[src/rtl/seq_det_sched_pkg.sv]
// Shared types and default sizing for the sequence-detector scheduler.
// The optional round-robin arbiter is enabled by defining SEQ_DET_SCHED_RR_EN.
package seq_det_sched_pkg;

  typedef enum logic [2:0] {
    IDLE,
    CLR,
    SHIFT,
    FLUSH,
    REPORT
  } state_e;

  localparam int DEF_WORD_W  = 8;
  localparam int DEF_CNT_W   = 4;
  localparam int DEF_DET_LAT = 1;

endpackage

[src/rtl/seq_det_rr_arb.sv]
// Requester arbiter: round-robin when SEQ_DET_SCHED_RR_EN is defined,
// otherwise fixed priority (lowest index wins) with no pointer state.
module seq_det_rr_arb #(
  parameter int N_REQ = 2,
  parameter int ID_W  = $clog2(N_REQ)
) (
`ifdef SEQ_DET_SCHED_RR_EN
  input  logic             clk,
  input  logic             rst_n,
  input  logic             take,
`endif
  input  logic [N_REQ-1:0] req,
  output logic [N_REQ-1:0] gnt,
  output logic [ID_W-1:0]  gnt_idx,
  output logic             any_req
);

`ifdef SEQ_DET_SCHED_RR_EN
  logic [ID_W-1:0] ptr_q, ptr_d;

  always_comb begin
    int j;
    // NOTE: every variable written here gets a default first, so no path can infer a latch.
    j       = 0;
    gnt     = '0;
    gnt_idx = '0;
    any_req = 1'b0;
    // Search upward from the pointer with wrap; first hit wins.
    for (int i = 0; i < N_REQ; i++) begin
      j = int'(ptr_q) + i;
      if (j >= N_REQ) j = j - N_REQ;
      if (!any_req && req[j]) begin
        any_req = 1'b1;
        gnt_idx = ID_W'(j);
      end
    end
    if (any_req) gnt[gnt_idx] = 1'b1;

    ptr_d = ptr_q;
    if (take) ptr_d = (int'(gnt_idx) == N_REQ - 1) ? '0 : gnt_idx + 1'b1;
  end

  // NOTE: sequential state is updated only with non-blocking assignments.
  always_ff @(posedge clk or negedge rst_n) begin
    if (!rst_n) ptr_q <= '0;
    else        ptr_q <= ptr_d;
  end
`else
  always_comb begin
    gnt     = '0;
    gnt_idx = '0;
    any_req = 1'b0;
    // Scan downward so the lowest requesting index is the last one written.
    for (int i = N_REQ - 1; i >= 0; i--) begin
      if (req[i]) begin
        any_req = 1'b1;
        gnt_idx = ID_W'(i);
      end
    end
    if (any_req) gnt[gnt_idx] = 1'b1;
  end
`endif

endmodule

[src/rtl/seq_det_sched.sv]
// Shares one serial sequence detector among N_REQ word requesters: grant, clear,
// shift MSB first, flush, then report hit count. Arbitration mode: SEQ_DET_SCHED_RR_EN.
module seq_det_sched
  import seq_det_sched_pkg::*;
#(
  parameter int N_REQ   = 2,
  parameter int WORD_W  = DEF_WORD_W,
  parameter int CNT_W   = DEF_CNT_W,
  parameter int DET_LAT = DEF_DET_LAT
) (
  input  logic                      sys_clk,
  input  logic                      sys_rst_n,
  input  logic [N_REQ-1:0]          req,
  input  logic [N_REQ*WORD_W-1:0]   word,
  output logic [N_REQ-1:0]          gnt,
  output logic                      busy,
  output logic                      det_clr,
  output logic                      det_in,
  input  logic                      det_out,
  output logic                      done,
  output logic [$clog2(N_REQ)-1:0]  done_id,
  output logic [CNT_W-1:0]          hit_cnt
);

  localparam int ID_W  = $clog2(N_REQ);
  localparam int BIT_W = $clog2(WORD_W);
  localparam int FL_W  = $clog2(DET_LAT + 1);

  state_e             state_q, state_d;
  logic [WORD_W-1:0]  sreg_q, sreg_d;
  logic [BIT_W-1:0]   bit_q, bit_d;
  logic [FL_W-1:0]    flush_q, flush_d;
  logic [CNT_W-1:0]   hits_q, hits_d, hits_inc;
  logic [ID_W-1:0]    id_q, id_d;
  logic [N_REQ-1:0]   gnt_q, gnt_d;
  logic               busy_q, busy_d;
  logic               det_clr_q, det_clr_d;
  logic               det_in_q, det_in_d;
  logic               done_q, done_d;
  logic [ID_W-1:0]    done_id_q, done_id_d;
  logic [CNT_W-1:0]   hit_cnt_q, hit_cnt_d;

  logic [N_REQ-1:0]   arb_gnt;
  logic [ID_W-1:0]    arb_idx;
  logic               arb_any;
  logic               arb_take;
  logic               sample;

  seq_det_rr_arb #(.N_REQ(N_REQ), .ID_W(ID_W)) u_arb (
`ifdef SEQ_DET_SCHED_RR_EN
    .clk     (sys_clk),
    .rst_n   (sys_rst_n),
    .take    (arb_take),
`endif
    .req     (req),
    .gnt     (arb_gnt),
    .gnt_idx (arb_idx),
    .any_req (arb_any)
  );

  // Arbitrate from a quiet IDLE, or from REPORT so the next grant lands right after done.
  assign arb_take = arb_any && (((state_q == IDLE) && !(|gnt_q)) || (state_q == REPORT));

  // det_out for bit j is valid DET_LAT cycles after it is driven.
  assign sample   = ((state_q == SHIFT) && (int'(bit_q) >= DET_LAT)) || (state_q == FLUSH);
  assign hits_inc = (sample && det_out && (hits_q != {CNT_W{1'b1}})) ? hits_q + 1'b1 : hits_q;

  always_comb begin
    state_d   = state_q;
    sreg_d    = sreg_q;
    bit_d     = bit_q;
    flush_d   = flush_q;
    hits_d    = hits_q;
    id_d      = id_q;
    gnt_d     = '0;
    det_in_d  = 1'b0;
    done_id_d = done_id_q;
    hit_cnt_d = hit_cnt_q;

    case (state_q)
      IDLE: begin
        if (|gnt_q) state_d = CLR;
      end
      CLR: begin
        state_d  = SHIFT;
        hits_d   = '0;
        bit_d    = '0;
        det_in_d = sreg_q[WORD_W-1];
        sreg_d   = sreg_q << 1;
      end
      SHIFT: begin
        hits_d = hits_inc;
        if (int'(bit_q) == WORD_W - 1) begin
          state_d = FLUSH;
          flush_d = '0;
        end else begin
          bit_d    = bit_q + 1'b1;
          det_in_d = sreg_q[WORD_W-1];
          sreg_d   = sreg_q << 1;
        end
      end
      FLUSH: begin
        hits_d = hits_inc;
        if (int'(flush_q) == DET_LAT - 1) begin
          state_d   = REPORT;
          done_id_d = id_q;
          hit_cnt_d = hits_inc;
        end else begin
          flush_d = flush_q + 1'b1;
        end
      end
      REPORT:  state_d = IDLE;
      default: state_d = IDLE;
    endcase

    if (arb_take) begin
      gnt_d  = arb_gnt;
      id_d   = arb_idx;
      sreg_d = word[int'(arb_idx)*WORD_W +: WORD_W];
    end

    busy_d    = (state_d != IDLE);
    det_clr_d = (state_d == CLR);
    done_d    = (state_d == REPORT);
  end

  // NOTE: datapath registers are reset too, so outputs read 0 straight out of reset.
  always_ff @(posedge sys_clk or negedge sys_rst_n) begin
    if (!sys_rst_n) begin
      state_q   <= IDLE;
      sreg_q    <= '0;
      bit_q     <= '0;
      flush_q   <= '0;
      hits_q    <= '0;
      id_q      <= '0;
      gnt_q     <= '0;
      busy_q    <= 1'b0;
      det_clr_q <= 1'b0;
      det_in_q  <= 1'b0;
      done_q    <= 1'b0;
      done_id_q <= '0;
      hit_cnt_q <= '0;
    end else begin
      state_q   <= state_d;
      sreg_q    <= sreg_d;
      bit_q     <= bit_d;
      flush_q   <= flush_d;
      hits_q    <= hits_d;
      id_q      <= id_d;
      gnt_q     <= gnt_d;
      busy_q    <= busy_d;
      det_clr_q <= det_clr_d;
      det_in_q  <= det_in_d;
      done_q    <= done_d;
      done_id_q <= done_id_d;
      hit_cnt_q <= hit_cnt_d;
    end
  end

  assign gnt     = gnt_q;
  assign busy    = busy_q;
  assign det_clr = det_clr_q;
  assign det_in  = det_in_q;
  assign done    = done_q;
  assign done_id = done_id_q;
  assign hit_cnt = hit_cnt_q;

endmodule

[config.mk]
export PLATFORM = ihp-sg13g2
export DESIGN_NAME = seq_det_sched
export DESIGN_NICKNAME = d
export VERILOG_FILES = /design/src/rtl/seq_det_sched_pkg.sv /design/src/rtl/seq_det_rr_arb.sv /design/src/rtl/seq_det_sched.sv
export SDC_FILE = /design/constraint.sdc
export NUM_CORES = 1
export LEC_CHECK = 0
export BUFFER_PORTS_ARGS = -buffer_cell sg13g2_buf_2
export CORE_MARGIN = 20
export CORE_UTILIZATION = 54
export CTS_CLUSTER_SIZE = 6
export DETAILED_ROUTE_END_ITERATION = 8
export PLACE_DENSITY = 0.8
export SETUP_SLACK_MARGIN = 0.3
export SYNTH_ARGS = -nofsm -noshare
export SYNTH_HDL_FRONTEND = slang
export SYNTH_SLANG_ARGS = --single-unit
export TNS_END_PERCENT = 1
[constraint.sdc]
create_clock -name sys_clk -period 1.02 [get_ports sys_clk]
set_input_delay 0.102 -clock sys_clk [delete_from_list [all_inputs] [get_ports sys_clk]]
set_output_delay 0.102 -clock sys_clk [all_outputs]
set_load 0.05 [all_outputs]
* After elaboration in Yosys (flattened, before gate mapping)
Cells that the tools add are included.
** Cells by class
- Add/sub/neg operators :: 3
- $lt $le $gt $ge :: 3
- Equality and inequality tests :: 11
- Shifts and indexed selects :: 1
- Mux-type cells :: 23
- Bitwise logic cells :: 1
- Reductions and logical operators :: 21
** Operators with widths (count)
- two-way mux 8 bit :: 2
- one-hot mux 8 bit (2 select lines) :: 1
- indexed part select 16 x 5 -> 8 bit :: 1
- two-way mux 3 bit :: 4
- one-hot mux 3 bit (4 select lines) :: 1
- == test 3 x 1 -> 1 bit, second input constant :: 3
- one-hot mux 4 bit (2 select lines) :: 1
- AND reduction 2 bit :: 4
- two-way mux 1 bit :: 7
- == test 3 x 2 -> 1 bit, second input constant :: 2
- == test 3 bit, second input constant :: 2
- logical AND 1 bit :: 6
- one-hot mux 3 bit (2 select lines) :: 1
- nonzero test 2 bit :: 3
- nonzero test 3 bit :: 2
- adder 4 x 1 -> 4 bit, second input constant :: 1
- two-way mux 2 bit :: 2
- two-way mux 4 bit :: 1
- != test 4 bit, second input constant :: 1
- one-hot mux 1 bit (2 select lines) :: 2
- OR reduction 2 bit :: 2
- adder 3 x 1 -> 3 bit, second input constant :: 1
- >= comparator 3 x 1 -> 1 bit, second input constant :: 1
- zero test 3 bit :: 1
- other kinds (10) :: 11
** Word-level totals
- Register bits after elaboration :: 31
- Input bits :: 21
- Output and inout bits :: 11
- Logic and storage cells :: 76

* Logic depth before layout (Yosys ltp)
Gate-level depths: netlist of run 1.
- Depth in word-level cells :: 8
- Gate-level depth with buffers :: 6
- Depth with buffers taken out :: 5

* By module
From an unflattened synthesis of run 1, not the netlist that was laid out.
** Second synthesis, totals
- Cells, all modules :: 173
- Area total of the unflattened synthesis :: 2896.8 um^2
** Modules (own cells, without submodules)
- seq_det_sched :: times used 1, cells each 169, area each 2864.1 um^2, seq. area each 1420.7 um^2
- seq_det_rr_arb :: times used 1, cells each 4, area each 32.7 um^2, seq. area each 0.0 um^2

* Worst setup path before layout of run 1
Ideal clock, no wire load.
- Path kind :: reg-to-reg
- From :: register, netlist name done
- To :: register sreg_q[1]
- Setup time :: 0.122 ns
- Data arrival time :: 0.983 ns
- Required time :: 0.898 ns
- Setup slack :: -0.085 ns
- Stages on the path, launching flop included :: 7
- Path through :: dfrbpq_1 -> inv_1 -> a221oi_1 -> buf_4 -> a21o_1 -> buf_8 -> o21ai_1
** RTL lines
- end signal, assigned :: line seq_det_sched.sv:145 : sreg_q <= sreg_d;
- end, declared :: line seq_det_sched.sv:30 : logic [WORD_W-1:0] sreg_q, sreg_d;

* Worst setup path in the final report of run 1
- From :: register gnt_q[0] (netlist: gnt[0])
- To :: register sreg_q[0]
** Between the ends
- Cells in the longest elaborated chain, start to end :: 7
** RTL lines
- start, declared :: line seq_det_sched.sv:35 : logic [N_REQ-1:0] gnt_q, gnt_d;
- start signal, assigned :: line seq_det_sched.sv:150 : gnt_q <= gnt_d;
- OR reduction 2 bit (*) :: line seq_det_sched.sv:62 : assign arb_take = arb_any && (((state_q == IDLE) && !(|gnt_q)) || (state_q == REPORT));
- zero test 1 bit (*) :: line seq_det_sched.sv:62
- logical AND 1 bit (*) :: line seq_det_sched.sv:62
- logical OR 1 bit (*) :: line seq_det_sched.sv:62
- logical AND 1 bit (*) :: line seq_det_sched.sv:62
- != test 3 bit (no source line) / nonzero test 3 bit (equally long branches)
- AND reduction 2 bit (no source line)
Mark *: on every way between the ends. The rest lies on a longest branch, timed or not.
A chain may end at the register's enable or synchronous reset.

==> results of run 1 <==
[through the flow]
step,worst slack (ns),utilization (%),instance area [um^2]
detailed placement,0.0409,65.7,2920
global placement,0.0594,65.7,2920
global route,0.0117,69.9,3110
CTS,0.0940,69.8,3100
floorplan,0.0460,-,2610
finish,0.0873,69.9,3110
[worst min-delay path by stage]
| stage | start | endpoint | cells after the start |
|---|---|---|---|
| after detailed placement | sreg_q[7] | det_in | 1 |
| after global routing | req[0] | gnt[0] | 2 |
| final | req[0] | gnt[0] | 2 |
| after CTS | req[0] | gnt[0] | 2 |
| after floorplan | sys_rst_n | bit_q[0] | 0 |
| after global placement | sreg_q[7] | det_in | 1 |
[cell families (layout without fill, tap and decap cells)]
kind of cell / count (synthesis) / count (layout) / synth area share, %
AO/OA/AOI/OAI: 35 / 35 / 13.0
buffers and inverters: 18 / 78 / 5.45
flip-flops: 29 / 29 / 54.7
multiplexers: 14 / 14 / 9.78
AND/OR/NAND/NOR: 51 / 51 / 17.0
[timing repair]
action                                  in CTS  in global routing
gates resized for setup                      9                  0
endpoints found under the setup margin      27                 29
pin swaps                                    2                  2
setup buffers                                7                  1
[worst max-delay path: cells and delay by family, from the launching register on]
family | cells | cell delay (ns)
AO/OA/AOI/OAI | 2 | 0.25
AND/OR/NAND/NOR | 2 | 0.21
flip-flops | 1 | 0.19
buffers and inverters | 1 | 0.17
[power by group through the flow]
stage	clock [uW]	combinational, uW	sequential [uW]
floorplan	0	920	2720
global placement	0	1460	2450
detailed placement	0	1500	2470
CTS	468	1590	2450
global route	509	1780	2490
finish	457	1610	2450
[layer usage]
layer   routed length [um]  global-route usage, %  part of all wire (%)  up-vias
Metal1                   -                      -                     -      639
Metal3                2020                   8.93                    43       44
Metal4                 199                      0                   4.3        0
Metal2                2450                   14.7                    53      559
Metal5                   0                      0                     0        -
[synthesized netlist by cell type]
cell type / instances
sg13g2_and3_1: 1
sg13g2_a22oi_1: 7
sg13g2_and4_1: 1
sg13g2_o21ai_1: 16
sg13g2_a221oi_1: 1
sg13g2_inv_2: 1
sg13g2_a21o_1: 1
sg13g2_nand2_1: 7
sg13g2_buf_1: 1
sg13g2_nand3_1: 4
sg13g2_and2_1: 6
sg13g2_nor3_1: 2
sg13g2_mux2_1: 14
sg13g2_a21oi_1: 10
sg13g2_nand2b_1: 6
sg13g2_inv_1: 12
sg13g2_nor2b_1: 6
sg13g2_or4_1: 1
sg13g2_dfrbpq_1: 29
sg13g2_nor2_1: 14
sg13g2_buf_4: 2
sg13g2_buf_8: 1
sg13g2_or2_1: 2
sg13g2_nor2b_2: 1
sg13g2_buf_2: 1
[cell type report]
type / count / area, um^2
Timing Repair Buffer: 51 / 445
Multi-Input combinational cell: 100 / 1040
Sequential cell: 29 / 1440
Clock buffer: 11 / 96.2
Clock inverter: 3 / 16.3
Fill cell: 224 / 1340
Inverter: 13 / 74.4
[cells in the final DEF, fill, tap and decap left out, types with 4 or more instances in the layout]
| master | synthesis | routed |
|---|---|---|
| sg13g2_a22oi_1 | 7 | 7 |
| sg13g2_nor2b_1 | 6 | 6 |
| sg13g2_and2_1 | 6 | 6 |
| sg13g2_o21ai_1 | 16 | 16 |
| sg13g2_dfrbpq_2 | 0 | 9 |
| sg13g2_nand3_1 | 4 | 4 |
| sg13g2_buf_1 | 1 | 18 |
| sg13g2_buf_2 | 1 | 42 |
| sg13g2_mux2_1 | 14 | 14 |
| sg13g2_nand2_1 | 7 | 7 |
| sg13g2_inv_1 | 12 | 14 |
| sg13g2_nand2b_1 | 6 | 6 |
| sg13g2_dfrbpq_1 | 29 | 20 |
| sg13g2_a21oi_1 | 10 | 10 |
| sg13g2_nor2_1 | 14 | 14 |
[registers in the layout, indices dropped and copies added, names as in the netlist]
name / cells
hits_q: 4
sreg_q: 8
bit_q: 3
done: 1
hit_cnt: 4
id_q: 1
state_q: 2
busy: 1
done_id: 1
det_clr: 1
det_in: 1
gnt: 2
==> qor_table.md, run 1 <==
| Metric | Reported |
|:---|:---|
| Status | finished clean |
| Reg-to-reg startpoint | gnt[0] |
| Setup violations, final | 0 |
| Max-Cap Viols | 0 |
| DRC violations left | 0 |
| Setup repair after global routing missed its margin | yes |
| Worst Setup Start Kind | flop |
| R2R setup slack | 0.09 ns |
| Fraction of power consumed by combinational cells | 35.6% |
| FF-to-FF path depth | 5 |
| Fin Hold WS | 0.0570 ns |
| Wire length of the first global-routing pass | 7580 um |
| Worst Setup EP | sreg_q[0] |
| Number of sinks handled by clock tree synthesis | 29 |
| Pleak | 0.0996 uW |
| Clk root buf | sg13g2_buf_2 |
| Flip-flop and latch count after synthesis | 29 |
| Data required, critical path | 1.13 ns |
| Mapped Nets | 168 |
| Worst IR drop on VDD | 8130 uV |
| Fin crit share | 91.4% |
| Clock tree from TritonCTS | built |
| Number of H-tree levels | 3 |
| Number of vias per cell after detailed routing | 6.00 |
| Number of max-fanout violations in the final report | 0 |
| Standard-cell rows | 17 |
| Final Power | 4520 uW |
| Max Clock Freq | 1070 MHz |
| GRT Residual Overflow | 0 |
| Top cells by area, synth | sg13g2_dfrbpq_1, sg13g2_mux2_1, sg13g2_o21ai_1, sg13g2_nor2_1, sg13g2_a21oi_1 |
| Post-Syn Area | 2600 um^2 |
| Crit path time final | 0.933 ns |
| Final antenna diode count | 0 |
| Synth-to-layout area growth | 19.6% |
| Die Y | 109 um |
| Power share of the clock group | 10.1% |
| Largest clock skew in the final design | 0.00942 ns |
| Synth warn | 1 |
| Gate Count Post-Synth | 147 |
| Share of synthesized area occupied by flip-flops and latches | 54.7% |
| Hold buffer count at CTS | 0 |
| Antenna violations before repair | 0 |
| Residual antenna-violating net count after detailed routing | 0 |
| Share of final-layout standard cells stronger than drive strength 1 | 27.5% |
| Detailed Place HPWL | 3620 um |
| Count of TritonRoute iterations in the first routing pass | 5 |
| Arrival @ worst endpoint | 1.04 ns |
| Filler-free cell count of the finished design | 207 |
| Count of distinct cell types in the synthesized netlist | 25 |
| Num CTS Buffers | 9 |
| Max-slew violation count | 0 |
| Area share of the largest cell type after synthesis | 54.7% |
| Kind of capture point of the worst setup path | flop |
| Number of global-route vias before repair | 1244 |
| Relative contribution of sequential cells to total power | 54.3% |
| Crit. Startpoint | gnt[0] |
| Core Footprint | 4440 um^2 |
| Die Width | 109 um |
| Fraction of power spent switching nets | 30.8% |
| Via total after detailed routing | 1242 |
| Slew headroom | 90.8% |
| Largest net degree at the start of global routing | 9 |
| Port Buffers | 31 |
| Number of buffers on the longest clock path | 2 |
| Type of the worst setup path | reg2reg |
| Avg Inst Size Synth | 17.7 um^2 |
| # placed instances | 185 |
| Weighted congestion at the end of routability-driven global placement | 0.544 |
| Critical Path, Cell by Cell | or2_1 -> a221oi_1 -> buf_2 -> nand2b_1 -> o21ai_1 |
| Clock edge transition at the registers on the reported setup and hold paths | 0.05 ns |
| Largest area contributor in the netlist | sg13g2_dfrbpq_1 |
| Effective utilization at floorplan | 58.5% |
| Well-Tap Cells | 0 |
| Power density over cell area | 1450 nW/um^2 |
| Total track usage | 5.73% |
| Crit-path slowest cell | sg13g2_a221oi_1 |
| Clock latency on the worst-skew pair | 0.23 ns |
| Drt wl/cell | 22.6 um |
| Critical-path maximum fanout | 8 |
| Class of the most critical hold timing path | in2reg |
| IO Count | 32 |
| Detailed Route Iter0 Violations | 99 |
| Hold Vio Cnt, Final | 0 |
| Transition time at the pin with the least slew margin | 0.232 ns |
| Cell-internal power | 3120 uW |
| Net total in the final layout | 225 |
| Aggregate routed wire length | 4670 um |
| Net switching power | 1390 uW |
| Setup Total Neg Slack | 0 ns |
| Critical register-to-register path endpoint | sreg_q[0] |
| Die area | 12000 um^2 |
| Slowest cell delay on critical path | 0.20 ns |
No activity file was read; power rests on OpenSTA's default activity.
==> run 2, diff against run 1 <==
- CORE_UTILIZATION: 54 -> 50
- PLACE_DENSITY: 0.8 -> 0.75
- SKIP_CTS_REPAIR_TIMING: default -> 1
==> qor_table.md, run 2 (synthesized netlist as in run 1, its figures left out) <==
| Metric | Reported | Delta |
|:---|:---|:---|
| R2R setup slack | 0.05 ns | -0.03 ns |
| Slew headroom | 90.7% | about the same |
| Kind of capture point of the worst setup path | flop |  |
| Number of flip-flops in the largest register | 8 | unchanged |
| Core Footprint | 4870 um^2 | +9.6% |
| IO Count | 32 | unchanged |
| Number of vias per cell after detailed routing | 5.77 | -3.8% |
| Aggregate routed wire length | 4560 um | -2.4% |
| Core occupancy in the finished layout | 64.9% | -5.1 points |
| Well-Tap Cells | 0 | unchanged |
| Worst Setup EP | hit_cnt[1] |  |
| Effective utilization at floorplan | 53.4% | -5.1 points |
| Number of sinks handled by clock tree synthesis | 29 | unchanged |
| Net total in the final layout | 221 | -1.8% |
| Synth-to-layout area growth | 21.5% |  |
| Max Clock Freq | 1040 MHz | -3.4% |
| Port Buffers | 31 | unchanged |
| Status | finished clean |  |
| Standard-cell rows | 18 | +1 |
| GRT Residual Overflow | 0 | unchanged |
| Data required, critical path | 1.11 ns | -0.02 ns |
| Most flop-heavy register | sreg_q |  |
| Share of final-layout standard cells stronger than drive strength 1 | 30.9% | +3.3 points |
| Number of H-tree levels | 3 | unchanged |
| Pleak | 0.126 uW | +26% |
| Detailed Route Iter0 Violations | 88 | -11% |
| Number of buffers on the longest clock path | 2 | unchanged |
| Arrival @ worst endpoint | 1.06 ns | +0.02 ns |
| Transition time at the pin with the least slew margin | 0.233 ns | +0.00115 ns |
| Weighted congestion at the end of routability-driven global placement | 0.546 | +0.24% |
| Via total after detailed routing | 1178 | -5.2% |
| Number of max-fanout violations in the final report | 0 | unchanged |
| Worst Setup Slack, final | 0.0549 ns | -0.0325 ns |
| Final antenna diode count | 0 | unchanged |
| Class of the most critical hold timing path | in2reg |  |
| Drt wl/cell | 22.3 um | -0.99% |
| Die Y | 112 um | +2.5% |
| Largest net degree at the start of global routing | 9 | unchanged |
| Max-Cap Viols | 0 | unchanged |
| Worst Setup Start Kind | flop |  |
| Total track usage | 5.23% | -0.49 points |
| Crit path time final | 0.965 ns | +0.0325 ns |
| DRC violations left | 0 | unchanged |
| Number of global-route vias before repair | 1206 | -3.1% |
| Clock latency on the worst-skew pair | 0.21 ns | -0.02 ns |
| Hold Vio Cnt, Final | 0 | unchanged |
| Wire length of the first global-routing pass | 7110 um | -6.2% |
| Clk root buf | sg13g2_buf_4 |  |
| Reg-to-reg startpoint | state_q[0] |  |
| Fill cell instance count of the final layout | 244 | +8.9% |
| Setup violations, final | 0 | unchanged |
| Clock tree from TritonCTS | built |  |
| Die area | 12600 um^2 | +5.0% |
| Largest clock skew in the final design | 0.00467 ns | -0.00475 ns |
| Commonest non-fill, non-tap cell in the layout | sg13g2_buf_2 |  |
| Fin crit share | 94.6% | +3.2 points |
| Fin Hold WS | 0.0801 ns | +0.0230 ns |
| Setup Total Neg Slack | 0 ns | unchanged |
| Residual antenna-violating net count after detailed routing | 0 | unchanged |
| Setup repair after global routing missed its margin | yes |  |
| Filler-free cell count of the finished design | 204 | -1.4% |
| Antenna violations before repair | 0 | unchanged |
| Clock edge transition at the registers on the reported setup and hold paths | 0.04 ns | about the same |
| Crit. Startpoint | state_q[0] |  |
| # placed instances | 187 | +1.1% |
| Count of TritonRoute iterations in the first routing pass | 4 | -1 |
| Most frequent cells in the layout | sg13g2_buf_2, sg13g2_dfrbpq_1, sg13g2_o21ai_1 |  |
| Die Width | 112 um | +2.5% |
| Critical-path maximum fanout | 7 | -1 |
| Num CTS Buffers | 9 | unchanged |
| Critical register-to-register path endpoint | hit_cnt[1] |  |
| Pre-CTS WS | 0.0217 ns | -0.0192 ns |
| Detailed Place HPWL | 3580 um | -1.1% |
| Worst IR drop on VDD | 15300 uV | +88% |
| Power density over cell area | 1480 nW/um^2 | +1.8% |
| Max-slew violation count | 0 | unchanged |
| Type of the worst setup path | reg2reg |  |
| FF-to-FF path depth | 5 | unchanged |
-- run 2: cell types whose count changed in the layout (fill, tap and decap cells not counted), sizes merged --
cell / delta
buf: -3
-- run 2: cell type report --
class | instances | area, um^2 | share of cell area, %
clock buffer | 12 | 152 | 4.83
clock inverter | 3 | 16.3 | 0.517
inverter | 13 | 74.4 | 2.36
multi-input combinational | 100 | 1050 | 33.3
sequential | 29 | 1440 | 45.5
timing repair buffer | 47 | 426 | 13.5
-- run 2: stage by stage --
step / power, uW / cell area, um^2
2_1_floorplan: 3640 / 2610
3_3_place_gp: 3890 / 2930
3_5_place_dp: 3950 / 2930
4_1_cts: 4590 / 3100
5_1_grt: 4910 / 3160
6_report: 4680 / 3160
-- run 2: worst min-delay path by stage --
stage,from,endpoint,slack (ns),cells after the start
6_report,req[0],gnt[0],0.08,2
3_3_place_gp,sreg_q[7],det_in,0.27,1
3_5_place_dp,sreg_q[7],det_in,0.26,1
2_1_floorplan,sys_rst_n,bit_q[0],0.20,0
4_1_cts,req[0],gnt[0],0.08,2
5_1_grt,req[0],gnt[0],0.07,2
-- run 2: critical path, stage by stage (launching register included) --
cell	delay [ns]
sg13g2_dfrbpq_2	0.21
sg13g2_or4_1	0.23
sg13g2_buf_4	0.09
sg13g2_nand2_1	0.04
sg13g2_mux2_1	0.16
sg13g2_mux2_1	0.12
-- run 2: report_power, final --
group | internal [uW] | switching [uW]
Clock | 363 | 270
Combinational | 651 | 927
Sequential | 2270 | 199
-- run 2: layer usage --
metal / GRT usage [%] / wire length (um)
Metal5: 0 / 0
Metal4: 0 / 102
Metal3: 7.76 / 1970
Metal2: 14.0 / 2480
==> run 3, diff against run 2 <==
- GPL_TIMING_DRIVEN: default -> 0
==> qor_table.md, run 3 (synthesized netlist as in run 1, its figures left out) <==
| Metric | Reported | Delta |
|:---|:---|:---|
| Max-slew violation count | 0 | unchanged |
| Number of global-route vias before repair | 1228 | +1.8% |
| Core Footprint | 4870 um^2 | unchanged |
| Clock latency on the worst-skew pair | 0.22 ns | about the same |
| Largest clock skew in the final design | 0.00499 ns | +0.000322 ns |
| Kind of capture point of the worst setup path | flop |  |
| Class of the most critical hold timing path | in2reg |  |
| Fin crit share | 103% | +8.7 points |
| Pleak | 0.119 uW | -4.9% |
| Clock edge transition at the registers on the reported setup and hold paths | 0.04 ns | about the same |
| Type of the worst setup path | reg2reg |  |
| Final antenna diode count | 0 | unchanged |
| Max Clock Freq | 949 MHz | -8.4% |
| Number of stages on the worst hold path | 2 | unchanged |
| Data required, critical path | 1.12 ns | about the same |
| Wire length of the first global-routing pass | 7420 um | +4.3% |
| Die Width | 112 um | unchanged |
| Violated checks | negative setup slack |  |
| GRT Residual Overflow | 0 | unchanged |
| Setup violations, final | 8 | +8 |
| Detailed Route Iter0 Violations | 71 | -19% |
| Cell-internal power | 3520 uW | +7.3% |
| Most frequent cells in the layout | sg13g2_buf_2, sg13g2_dfrbpq_1, sg13g2_buf_1 |  |
| Power density over cell area | 1510 nW/um^2 | +1.9% |
| Antenna violations before repair | 0 | unchanged |
| Aggregate routed wire length | 4730 um | +3.9% |
| Number of max-fanout violations in the final report | 0 | unchanged |
| DRC violations left | 0 | unchanged |
| Commonest non-fill, non-tap cell in the layout | sg13g2_buf_2 |  |
| FF-to-FF path depth | 8 | +3 |
| # placed instances | 188 | +0.53% |
| Worst Setup Slack, final | -0.0336 ns | -0.0884 ns |
| Net total in the final layout | 230 | +4.1% |
| Number of H-tree levels | 3 | unchanged |
| Filler-free cell count of the finished design | 214 | +4.9% |
| Share of final-layout standard cells stronger than drive strength 1 | 30.8% | -0.041 points |
| Critical-path maximum fanout | 7 | unchanged |
| Worst Setup Start Kind | flop |  |
| Net switching power | 1470 uW | +5.0% |
| Total track usage | 5.50% | +0.27 points |
| Fraction of power spent switching nets | 29.4% | -0.45 points |
| Weighted congestion at the end of routability-driven global placement | 0.544 | -0.29% |
| Largest net degree at the start of global routing | 9 | unchanged |
| Crit path time final | 1.05 ns | +0.0884 ns |
| Transition time at the pin with the least slew margin | 0.244 ns | +0.0107 ns |
| Number of vias per cell after detailed routing | 5.61 | -2.8% |
| Detailed Place HPWL | 3540 um | -1.3% |
| Residual antenna-violating net count after detailed routing | 0 | unchanged |
| Well-Tap Cells | 0 | unchanged |
| Max-Cap Viols | 0 | unchanged |
| Hold Vio Cnt, Final | 0 | unchanged |
| Number of sinks handled by clock tree synthesis | 29 | unchanged |
| Standard-cell rows | 18 | unchanged |
| Via total after detailed routing | 1201 | +2.0% |
| Synth-to-layout area growth | 27.1% |  |
| Clock tree from TritonCTS | built |  |
| Die Y | 112 um | unchanged |
| Count of TritonRoute iterations in the first routing pass | 4 | unchanged |
| Worst IR drop on VDD | 16200 uV | +6.2% |
| Status | complete, but fails checks |  |
| Fraction of power consumed by combinational cells | 37.8% | +4.1 points |
| Pre-CTS WS | -0.233 ns | -0.254 ns |
| Num CTS Buffers | 9 | unchanged |
| Setup repair after global routing missed its margin | yes |  |
| IO Count | 32 | unchanged |
| Number of buffers on the longest clock path | 2 | unchanged |
| Effective utilization at floorplan | 53.4% | unchanged |
| Slew headroom | 90.3% | -0.42 points |
| Die area | 12600 um^2 | unchanged |
| Arrival @ worst endpoint | 1.15 ns | +0.09 ns |
| Clk root buf | sg13g2_buf_4 |  |
| Power share of the clock group | 13.1% | -0.5 points |
| Most flop-heavy register | sreg_q |  |
| Relative contribution of sequential cells to total power | 49.1% | -3.6 points |
| Drt wl/cell | 22.1 um | -0.97% |
| Number of flip-flops in the largest register | 8 | unchanged |
| Port Buffers | 31 | unchanged |
run 3: worst paths after layout:
check                           start         to  slack [ns]
max                        state_q[0]  sreg_q[4]       -0.03
min                            req[0]     gnt[0]        0.07
max reg2reg                state_q[0]  sreg_q[4]       -0.03
min reg2reg                 sreg_q[7]     det_in        0.27
max in group asynchronous   sys_rst_n  sreg_q[3]        0.56
min in group asynchronous   sys_rst_n  hits_q[3]        0.37
run 3: layout make-up:
cell class	count	area, um^2
Fill cell	241	1560
Sequential cell	29	1440
Multi-Input combinational cell	100	1050
Timing Repair Buffer	51	494
Clock buffer	13	160
Inverter	13	74.4
Buffer	5	68.9
Clock inverter	3	16.3
run 3: critical path, stage by stage (launching register included):
cell and delay, ns:
sg13g2_dfrbpq_2 0.19, sg13g2_buf_8 0.08, sg13g2_or2_1 0.12, sg13g2_a221oi_1 0.11
sg13g2_buf_4 0.14, sg13g2_buf_8 0.07, sg13g2_a21o_1 0.08, sg13g2_buf_8 0.09
sg13g2_o21ai_1 0.06
run 3: per-layer routing:
layer	share of wire [%]	routed length (um)	GRT usage (%)
Metal2	55	2610	14.3
Metal3	44	2060	8.46
Metal4	1.2	57	0
Metal5	0	0	0
run 3: power groups by stage:
stage / clock [uW] / sequential, uW / combinational, uW
after floorplan: 0 / 2720 / 920
after global placement: 0 / 2450 / 1540
after detailed placement: 0 / 2460 / 1620
after CTS: 674 / 2440 / 1630
after global routing: 733 / 2490 / 2040
final: 651 / 2450 / 1880
run 3: through the flow:
stage	hold slack [ns]	util, %	cell area [um^2]	power [uW]	TNS (ns)
detailed placement	0.258	60.8	2960	4080	-2.11
floorplan	0.199	-	2610	3640	0
CTS	0.0592	64.4	3140	4740	-2.27
global placement	0.263	59.3	2890	3990	-0.0259
finish	0.0699	67.9	3300	4990	-0.211
global route	0.0591	67.9	3300	5260	-0.543
